[config.mk]
export PLATFORM = ihp-sg13g2
export DESIGN_NAME = pong_match_ctrl
export DESIGN_NICKNAME = d
export VERILOG_FILES = /design/src/rtl/pong_match_ctrl.sv
export SDC_FILE = /design/constraint.sdc
export NUM_CORES = 1
export LEC_CHECK = 0
export BUFFER_PORTS_ARGS = -buffer_cell sg13g2_buf_2
export CAP_MARGIN = 20
export CORE_MARGIN = 20
export CORE_UTILIZATION = 30
export CTS_CLUSTER_SIZE = 8
export DETAILED_ROUTE_END_ITERATION = 7
export GPL_TIMING_DRIVEN = 0
export PLACE_DENSITY = 0.54
export RECOVER_POWER = 100
export SLEW_MARGIN = 20
export SYNTH_ARGS = -nofsm -noshare
export SYNTH_HDL_FRONTEND = slang
export SYNTH_SLANG_ARGS = --single-unit
[constraint.sdc]
create_clock -name clk -period 2.7 [get_ports clk]
set_input_delay 0.135 -clock clk [delete_from_list [all_inputs] [get_ports clk]]
set_output_delay 0.135 -clock clk [all_outputs]
set_load 0.03 [all_outputs]
[src/rtl/pong_match_ctrl.sv]
// Match-level sequencer for pong: serve, rally, point pause, game over.
// Drives datapath enables, serve direction, both scores and the winner.
//
// Ports:
//   clk         pixel-domain clock, shared with the ball/paddle datapath
//   reset       asynchronous, active-low
//   frame_tick  one-clk pulse per frame (datapath animate strobe)
//   launch      launch button level (synchronised, debounced)
//   left_hit    ball at left wall, level, held until ball_reset
//   right_hit   ball at right wall, level, held until ball_reset
//   state       IDLE=0 SERVE=1 PLAY=2 POINT=3 GAMEOVER=4
//   ball_reset  hold ball and paddles at serve positions
//   play_en     ball/paddle motion enabled
//   serve_dir   0 = serve rightward, 1 = serve leftward
//   score_p1    left player score
//   score_p2    right player score
//   game_over   match finished
//   winner      00 none, 01 p1, 10 p2

module pong_match_ctrl #(
    parameter int WIN_SCORE    = 11,
    parameter int SERVE_FRAMES = 180,
    parameter int POINT_FRAMES = 60
) (
    input  logic       clk,
    input  logic       reset,
    input  logic       frame_tick,
    input  logic       launch,
    input  logic       left_hit,
    input  logic       right_hit,
    output logic [2:0] state,
    output logic       ball_reset,
    output logic       play_en,
    output logic       serve_dir,
    output logic [4:0] score_p1,
    output logic [4:0] score_p2,
    output logic       game_over,
    output logic [1:0] winner
);

    typedef enum logic [2:0] {
        S_IDLE     = 3'd0,
        S_SERVE    = 3'd1,
        S_PLAY     = 3'd2,
        S_POINT    = 3'd3,
        S_GAMEOVER = 3'd4
    } state_e;

    localparam logic [4:0] WIN        = 5'(WIN_SCORE);
    localparam bit         AUTO_SERVE = (SERVE_FRAMES != 0);
    localparam logic [7:0] SERVE_LAST = 8'(SERVE_FRAMES - 1);
    localparam logic [7:0] POINT_LAST = 8'(POINT_FRAMES - 1);

    state_e     st_q;
    logic       launch_q;
    logic [7:0] frame_cnt;

    logic launch_rise;
    logic serve_due;
    logic point_due;
    logic p1_won;
    logic p2_won;

    assign launch_rise = launch & ~launch_q;
    assign serve_due   = AUTO_SERVE && frame_tick
                         && (frame_cnt == SERVE_LAST);
    assign point_due   = frame_tick && (frame_cnt == POINT_LAST);
    assign p1_won      = (score_p1 == WIN);
    assign p2_won      = (score_p2 == WIN);

    // Enables decode straight from the state register so an
    // asynchronous reset drops play_en without waiting for a clock.
    assign state      = st_q;
    assign play_en    = (st_q == S_PLAY);
    assign ball_reset = (st_q != S_PLAY);
    assign game_over  = (st_q == S_GAMEOVER);

    always_ff @(posedge clk or negedge reset) begin
        if (!reset) begin
            st_q      <= S_IDLE;
            // Treat the button as already pressed so a press held
            // through reset does not start a match.
            launch_q  <= 1'b1;
            frame_cnt <= 8'd0;
            score_p1  <= 5'd0;
            score_p2  <= 5'd0;
            serve_dir <= 1'b0;
            winner    <= 2'b00;
        end else begin
            launch_q <= launch;

            if (frame_tick)
                frame_cnt <= frame_cnt + 8'd1;

            case (st_q)
                S_IDLE, S_GAMEOVER: begin
                    if (launch_rise) begin
                        st_q      <= S_SERVE;
                        frame_cnt <= 8'd0;
                        score_p1  <= 5'd0;
                        score_p2  <= 5'd0;
                        serve_dir <= 1'b0;
                        winner    <= 2'b00;
                    end
                end

                S_SERVE: begin
                    // Button and auto-serve landing together is
                    // still a single move to PLAY.
                    if (launch_rise || serve_due)
                        st_q <= S_PLAY;
                end

                S_PLAY: begin
                    if (left_hit && right_hit) begin
                        // Simultaneous walls: replay the point.
                        st_q      <= S_POINT;
                        frame_cnt <= 8'd0;
                    end else if (right_hit) begin
                        if (score_p1 != WIN)
                            score_p1 <= score_p1 + 5'd1;
                        serve_dir <= 1'b0;
                        st_q      <= S_POINT;
                        frame_cnt <= 8'd0;
                    end else if (left_hit) begin
                        if (score_p2 != WIN)
                            score_p2 <= score_p2 + 5'd1;
                        serve_dir <= 1'b1;
                        st_q      <= S_POINT;
                        frame_cnt <= 8'd0;
                    end
                end

                S_POINT: begin
                    if (point_due) begin
                        if (p1_won || p2_won) begin
                            st_q   <= S_GAMEOVER;
                            winner <= p1_won ? 2'b01 : 2'b10;
                        end else begin
                            st_q      <= S_SERVE;
                            frame_cnt <= 8'd0;
                        end
                    end
                end

                default: st_q <= S_IDLE;
            endcase
        end
    end

endmodule

==> results of run 1 <==
## state kept, by name, indices dropped and copies added, names as in the netlist
signal,flops
serve_dir,1
state,3
score_p2,5
winner,2
score_p1,5
frame_cnt,8
launch_q,1
## cells in the mapped netlist, types with 2 or more instances
cell | instances | area, µm²
dfrbpq_1 | 25 | 1220
nor2_1 | 20 | 145
nand2_1 | 13 | 94.3
xor2_1 | 10 | 145
nand4_1 | 9 | 98.0
nor3_1 | 8 | 72.6
and2_1 | 7 | 63.5
o21ai_1 | 7 | 63.5
nand2b_1 | 6 | 54.4
nand3_1 | 6 | 54.4
inv_1 | 5 | 27.2
nor2b_1 | 5 | 45.4
xnor2_1 | 5 | 72.6
a21oi_1 | 4 | 36.3
a21o_1 | 3 | 38.1
buf_1 | 3 | 21.8
a22oi_1 | 2 | 21.7
## stage by stage
step           hold slack (ps)  std cells  setup slack [ps]  utilization  instance area [µm²]
4_1_cts                   55.0        186              1380        0.372                 2750
3_3_place_gp               260        169              1420        0.351                 2590
3_5_place_dp               264        178              1400        0.360                 2660
6_report                  78.0        186              1370        0.366                 2710
2_1_floorplan              186        146              1540            -                 2380
5_1_grt                   61.1        186              1260        0.366                 2710
## per-layer routing
metal   up-vias  track usage  routed length [µm]
Metal1      593            -                   -
Metal5        -            0                   0
Metal2      503       0.0951                2370
Metal4        0            0                  59
Metal3       16       0.0618                2030
## power breakdown
part           internal (W)  total, W  switching, W
Sequential         0.000606  0.000658     0.0000519
Combinational     0.0000865  0.000225      0.000139
Clock             0.0000719  0.000155     0.0000833
Total              0.000764   0.00104      0.000274
## logic make-up (layout without fill, tap and decap cells)
family                    count (synthesis)  count (layout)  share of synthesized area
and+or+nand+nor                          81              81                      0.299
DFF                                      25              25                      0.514
AOI/OAI and AO/OA                        16              16                     0.0670
xor gates and xnor gates                 15              15                     0.0914
buffers and inverters                     8              48                     0.0206
muxes                                     1               1                    0.00762
## area by class of cell
| class | count | area (µm²) |
|---|---|---|
| Inverter | 5 | 27.2 |
| Timing Repair Buffer | 32 | 238 |
| Sequential cell | 25 | 1220 |
| Clock buffer | 5 | 72.6 |
| Clock inverter | 3 | 16.3 |
| Fill cell | 487 | 4680 |
| Multi-Input combinational cell | 113 | 1100 |
| Buffer | 3 | 21.8 |
## worst register-to-register path: cells and delay by family, from the launching register on
| kind | cells | stage delay [ps] |
|---|---|---|
| and+or+nand+nor | 4 | 770 |
| DFF | 1 | 200 |
| AOI/OAI and AO/OA | 1 | 260 |
## placed cells by master (no fill, tap or decap), drive strengths merged, types with 7 or more instances in the layout
cell	Yosys	layout
and2	7	7
xor2	10	10
o21ai	7	7
nand4	9	9
inv	5	8
nor2	20	20
dfrbpq	25	25
nand2	13	13
nor3	8	8
buf	3	40
## worst max-delay path by stage
stage / start / end
after floorplan: state[1] / frame_cnt[7]
after global placement: frame_tick / state[0]
after detailed placement: frame_tick / state[0]
after CTS: frame_cnt[1] / state[0]
after global routing: state[1] / score_p2[4]
final: frame_cnt[1] / state[0]
==> metrics, run 1 <==
CP max stage delay 290 ps; Worst Skew 5.58 ps; FF-to-FF setup slack about 1400 ps; share of layout cells above drive strength 1 0.0430; GPL Wtd Cong approximately 0.50; Syn Nets 152; Lkg Pwr 300 nW; Clock Latency Late Sink approximately 200 ps; vias between 1000 and 1500; Levels on crit path 5; Antenna Cells 0; drt pass-1 iters 4; global route total overflow 0; Longest Clk Path Bufs 2; vias per cell 5.98; Pwr Total ~0.0010 W; IO buf count 23; CTS Buf Count 5; crit path max fanout 5; CTS tree built; initial antenna violation count 0; Hold Vio Cnt, Final 0; Avg Cell Area, Syn 16.3 µm²; worst min-delay path endpoint launch_q; Crit Reg-Reg Startpoint frame_cnt[1]; vias in the first global route 1153; I/O pin total 25; Setup Buffers After CTS 0; core region area 7380 µm²; post-synthesis sequential area ratio 0.514; initial core utilization 0.323; crit-path leading delay family simple AND/OR/NAND/NOR gates; WL/cell 24.0 µm; width of the chip between 100 and 150 µm; CTS Hold Bufs 0; Root Buffer buf_4; slowest cell on the critical path nand4_1; global-route wire length before repair 7080 µm; DR iter-0 viols 32; critical path, cell by cell and3_1, nand4_1, a22oi_1, nor2b_1, or2_1; max cap viols 0; largest net degree at the start of global routing 9; critical path class reg -> reg; pwr dens around 380 nW/µm²; r2r worst-path depth 5; Fin Setup TNS 0 ps; CP Buf/Inv Count 0; period utilization 0.493; drc violations 0; unrepaired setup endpoints after global routing no; Total Wirelength 4460 µm; num tapcells 0; Die Area ~17000 µm²; fmax 0.752 GHz; CP arrival 1410 ps; Hold WC Path Type in -> reg; Mapped Area ~2400 µm²; Synth Register Bits 25; crit path launch type flop; hold path cells 2; Peak VDD IR 0.00183 V; Yosys warning count 1; critical path endpoint category flop; max-fanout violation count 0; Worst-path clk slew 50 ps; status finished, final reports clean; count of different cell masters after synthesis 25; Worst slew margin 0.863; RR Endpoint state[0]; # rows 22; die height 129 µm; final slew viol count 0; clock sink count 25; hold wc startpoint launch; CTS HTree Levels 2; Post-DRT Antenna Nets 0; CTS resizes 0; WP data required 2780 ps; # setup viols final 0; Tmin final between 1000 and 1500 ps; Post-Synthesis Cells between 100 and 150; Syn-to-layout area delta 13.6%; all-layer global routing usage 0.0383; final layout net count 191; post-DP HPWL 3480 µm; Worst Tran Pin Value 343 ps; Main synth FF type dfrbpq_1
(Power assumes the default switching activity.)
==> run 2: changes to the inputs <==
ABC_AREA = 1   (was unset)
clock period = 1.3 ns   (was 2.7 ns; I/O delays follow)
==> run 2 against run 1 <==
Effect of this change:
- worst hold slack got worse by 14 ps
- routed wire length rose by 4.0%
- combinational power rose to 3.6 times the previous value
- non-clock buffer count fell by 1
- first-iteration DRC count rose by 53%
- utilization fell by 0.18 points
- sequential power rose by 100%
- die area rose by 6.4%
- fmax rose by 14%
- critical path type unchanged
- critical endpoint is now score_p1[3]
- largest cell class unchanged
==> metrics, run 2 <==
Avg Cell Area, Syn between 10 and 15 µm²; Metal3 wire len 2090 µm; synth cell count leaders nand2_1, dfrbpq_1, inv_1; Clock Latency Late Sink 200 ps; Tmin final 1160 ps; all-layer global routing usage 0.0383; num tapcells 0; DR iter-0 viols 49; I/O pin total 25; global-route wire length before repair approximately 7600 µm; post-DP HPWL 3670 µm; register bank with the most flops frame_cnt; Regs by FF count frame_cnt: 8 flops, score_p1: 5 flops, score_p2: 5 flops; status finished, final reports clean; Longest Clk Path Bufs 2; count of different cell masters after synthesis 24; post-route cell area 2940 µm²; Lkg Pwr 323 nW; wl on Metal2 ~2500 µm; Worst-path clk slew about 50 ps; pwr dens about 840 nW/µm²; Yosys top cell area share 0.470; vias per cell 5.35; number of flip-flops in the largest register 8; Worst Tran Pin Value 240 ps; Syn Nets 198; most frequent cells in the layout nand2_1, inv_1, dfrbpq_1; Pwr Total 0.00247 W; largest net degree at the start of global routing 9; CTS tree built; die height 133 µm; Peak VDD IR 0.0103 V; max-fanout violation count 0; CTS HTree Levels 2; post-synthesis sequential area ratio 0.470; Synth Register Bits 25; # setup viols final 0; Yosys warning count 1; global route total overflow 0; WL/cell 20.0 µm; critical path endpoint category flop; drt pass-1 iters 4; Antenna Cells 0; final layout net count 237; vias in the first global route 1327; share of layout cells above drive strength 1 0.121; CTS Buf Count 5; Fin Setup TNS 0 ps; Post-DRT Antenna Nets 0; clock sink count 25; period utilization 0.895; WP data required 1370 ps; fillcell total 561; initial antenna violation count 0; Hold Vio Cnt, Final 0; Mapped Area ~2600 µm²; width of the chip ~130 µm; Worst Skew around 4.0 ps; initial core utilization 0.323; GPL Wtd Cong 0.481; core region area 8050 µm²; top-count cell post-synth nand2_1; CP arrival 1230 ps; top cells by area, synth dfrbpq_1, nand2_1, nor2_1, inv_1, o21ai_1; crit path max fanout 7; critical path class reg -> reg; fmax 0.860 GHz; Post-Synthesis Cells around 190; area leader, netlist dfrbpq_1; vias 1242; Hold WC Path Type in -> reg; crit path launch type flop; Worst slew margin 0.904; Total Wirelength 4640 µm; max cap viols 0; Die Area about 18000 µm²; final slew viol count 0; dpl cell area 2870 µm²; # rows 23; IO buf count 24; drc violations 0; unrepaired setup endpoints after global routing no; commonest non-fill, non-tap cell in the layout nand2_1; Syn-to-layout area delta 12.7%; Main synth FF type dfrbpq_1; Root Buffer buf_4; DR WL Metal4 19 µm
run 2: area by class of cell:
cell class	count	area, µm²	share of cell area
flip-flops and latches	25	1220	0.417
multi-input cells	135	1170	0.400
repair buffers	32	258	0.0878
inverters	30	174	0.0593
clock buffers	5	72.6	0.0247
clock inverters	3	16.3	0.00556
plain buffers	2	16.3	0.00556
run 2: logic make-up after synthesis:
logic type,count (synthesis),share of synthesized area
XOR/XNOR,6,0.0334
flip-flops,25,0.470
buffers and inverters,32,0.0738
AND/OR/NAND/NOR,108,0.347
AO/OA/AOI/OAI,21,0.0752
run 2: metal layers:
| layer | GRT usage | part of all wire | vias up |
|---|---|---|---|
| Metal4 | 0 | 0.0041 | 0 |
| Metal3 | 0.0641 | 0.45 | 6 |
| Metal1 | - | - | 702 |
| Metal5 | 0 | 0 | - |
| Metal2 | 0.0925 | 0.54 | 534 |
run 2: final timing paths:
kind	startpoint	endpoint	slack (ps)	cells past startpoint
min reg2reg	winner[1]	winner[1]	290	2
max in group asynchronous	reset	frame_cnt[2]	850	3
min	frame_tick	frame_cnt[0]	60	3
max reg2reg	state[1]	score_p1[3]	140	8
min in group asynchronous	reset	score_p1[3]	310	3
max	state[1]	score_p1[3]	140	8
run 2: per-stage QoR:
step                instances   util  hold WS, ps  setup slack, ps
global route              232  0.364         79.8             5.90
finish                    232  0.364         64.0              137
global placement          216  0.351          186              163
detailed placement        222  0.356          187             65.0
CTS                       231  0.369         58.4             37.5
floorplan                 192      -          116              213
run 2: what timing repair did:
action                     CTS  global route
setup buffers                0             1
hold buffers                 1             0
resized for setup            0             1
hold endpoints to repair     1             0
setup endpoints to repair    0             5
run 2: report_power, final:
| part | internal [W] | switching [W] |
|---|---|---|
| Sequential | 0.00125 | 0.0000905 |
| Clock | 0.000149 | 0.000172 |
| Combinational | 0.000258 | 0.000552 |
| Total | 0.00166 | 0.000814 |
run 2: worst max-delay path, stage by stage (launching register included):
cell      delay (ps)
dfrbpq_1         260
inv_4             50
nor3_2           140
inv_1            170
a21oi_1          120
nor2_2            70
nand2_2           90
inv_2             50
o21ai_1           80
==> run 3: changes to the inputs <==
CORE_ASPECT_RATIO = 2   (was unset)
PLACE_DENSITY = unset   (was 0.54)
PLACE_DENSITY_LB_ADDON = 0.1   (was unset)
==> run 3 against run 2 <==
Effect of this change:
- clock power up 4%
- total power grew 1.3%
- worst setup slack got worse by 2.5 ps
- critical path depth did not move
- final cell count unchanged
- non-clock buffer count unchanged
- critical endpoint is now frame_cnt[7]
- global-route usage grew 0.63 points
- utilization fell by 1.4 points
- highest routed layer unchanged
==> metrics, run 3 (synthesis gave the netlist of run 2 again) <==
internal power 0.00165 W; Logic pwr share 0.330; GPL Wtd Cong about 0.49; Clock Latency Late Sink 200 ps; Pwr Total 0.00250 W; Clk network pwr share 0.134; initial antenna violation count 0; Die Area 18200 µm²; most frequent cells in the layout nand2_1, inv_1, dfrbpq_1; CTS tree built; share of layout cells above drive strength 1 0.121; wl on Metal2 approximately 3200 µm; fillcell total 603; Longest Clk Path Bufs 2; status finished, final reports clean; Root Buffer buf_4; net load switching power roughly 0.00085 W; IO buf count 24; CTS HTree Levels 2; # rows 34; initial core utilization 0.311; Worst slew margin 0.895; width of the chip 106 µm; CP arrival roughly 1200 ps; vias in the first global route between 1000 and 1500; global route total overflow 0; all-layer global routing usage 0.0446; vias per cell 5.47; Worst-path clk slew 40 ps; Min Hold Slack around 75 ps; DR WL Metal4 92 µm; num tapcells 0; clock sink count 25; CTS Buf Count 5; register bank with the most flops frame_cnt; DR iter-0 viols 60; die height 172 µm; max cap viols 0; I/O pin total 25; commonest non-fill, non-tap cell in the layout nand2_1; sw frac 0.339; drt pass-1 iters 4; final slew viol count 0; Flop pwr share 0.536; vias 1269; Peak VDD IR 0.00565 V; Tmin final 1170 ps; Hold Vio Cnt, Final 0; crit path max fanout 4; dpl cell area approximately 2900 µm²; WL/cell 22.5 µm; Fin Setup TNS 0 ps; core region area 8390 µm²; unrepaired setup endpoints after global routing no; crit path launch type flop; Total Wirelength 5220 µm; Regs by FF count frame_cnt: 8 flops, score_p1: 5 flops, score_p2: 5 flops; final design utilization 0.350; post-route cell area 2940 µm²; Syn-to-layout area delta 12.7%; Metal3 wire len 1900 µm; Lkg Pwr 340 nW; max-fanout violation count 0; pwr dens about 850 nW/µm²; period utilization 0.897; critical path class reg -> reg; final layout net count around 240; Worst Tran Pin Value 264 ps; WP data required 1370 ps; Worst Skew 10.6 ps; Antenna Cells 0; global-route wire length before repair roughly 8400 µm; critical path endpoint category flop; # setup viols final 0; Post-DRT Antenna Nets 0; drc violations 0; number of flip-flops in the largest register 8; Hold WC Path Type in -> reg; largest net degree at the start of global routing 9; fmax 0.858 GHz; post-DP HPWL roughly 4200 µm
run 3: layout make-up:
class                   instances  area [µm²]  area share
plain buffers                   2        16.3     0.00556
clock buffers                   5        72.6      0.0247
clock inverters                 3        16.3     0.00556
inverters                      30         174      0.0593
multi-input cells             135        1180       0.401
flip-flops and latches         25        1220       0.417
repair buffers                 32         256      0.0871
run 3: repair_timing:
item                                    4_1_cts  5_1_grt
endpoints found under the hold margin         1        0
hold buffers                                  1        0
endpoints found under the setup margin        0        5
resized for setup                             0        1
setup buffers                                 0        1
run 3: final timing paths:
check,start,end,slack (ps),cells after the start
max,frame_cnt[0],frame_cnt[7],130,8
min,frame_tick,frame_cnt[0],80,3
max reg2reg,frame_cnt[0],frame_cnt[7],130,8
min reg2reg,winner[0],winner[0],290,2
max in group asynchronous,reset,frame_cnt[7],800,3
min in group asynchronous,reset,score_p2[0],340,3
run 3: layer usage:
| metal | global-route usage | share of wire |
|---|---|---|
| Metal4 | 0 | 0.018 |
| Metal3 | 0.0590 | 0.36 |
| Metal2 | 0.128 | 0.62 |
| Metal5 | 0 | 0 |
run 3: worst max-delay path: stages, from the launching register on:
cell and delay, ps:
dfrbpq_1 200, nand2_2 60, inv_1 60, nand2_1 110, nor2_1 100, nand2_1 110
nor2_1 200, nand3_1 120, a21oi_1 100
run 3: power groups by stage:
stage | combinational (W) | clock (W) | sequential (W)
finish | 0.000826 | 0.000335 | 0.00134
CTS | 0.000856 | 0.000345 | 0.00135
global route | 0.000937 | 0.000380 | 0.00136
floorplan | 0.000505 | 0 | 0.00143
detailed placement | 0.000850 | 0 | 0.00136
global placement | 0.000845 | 0 | 0.00136
run 3: through the flow:
| step | worst slack (ps) | std cells |
|---|---|---|
| 2_1_floorplan | 213 | 192 |
| 3_3_place_gp | 136 | 216 |
| 3_5_place_dp | 77.8 | 222 |
| 4_1_cts | 39.8 | 231 |
| 5_1_grt | 8.48 | 232 |
| 6_report | 134 | 232 |
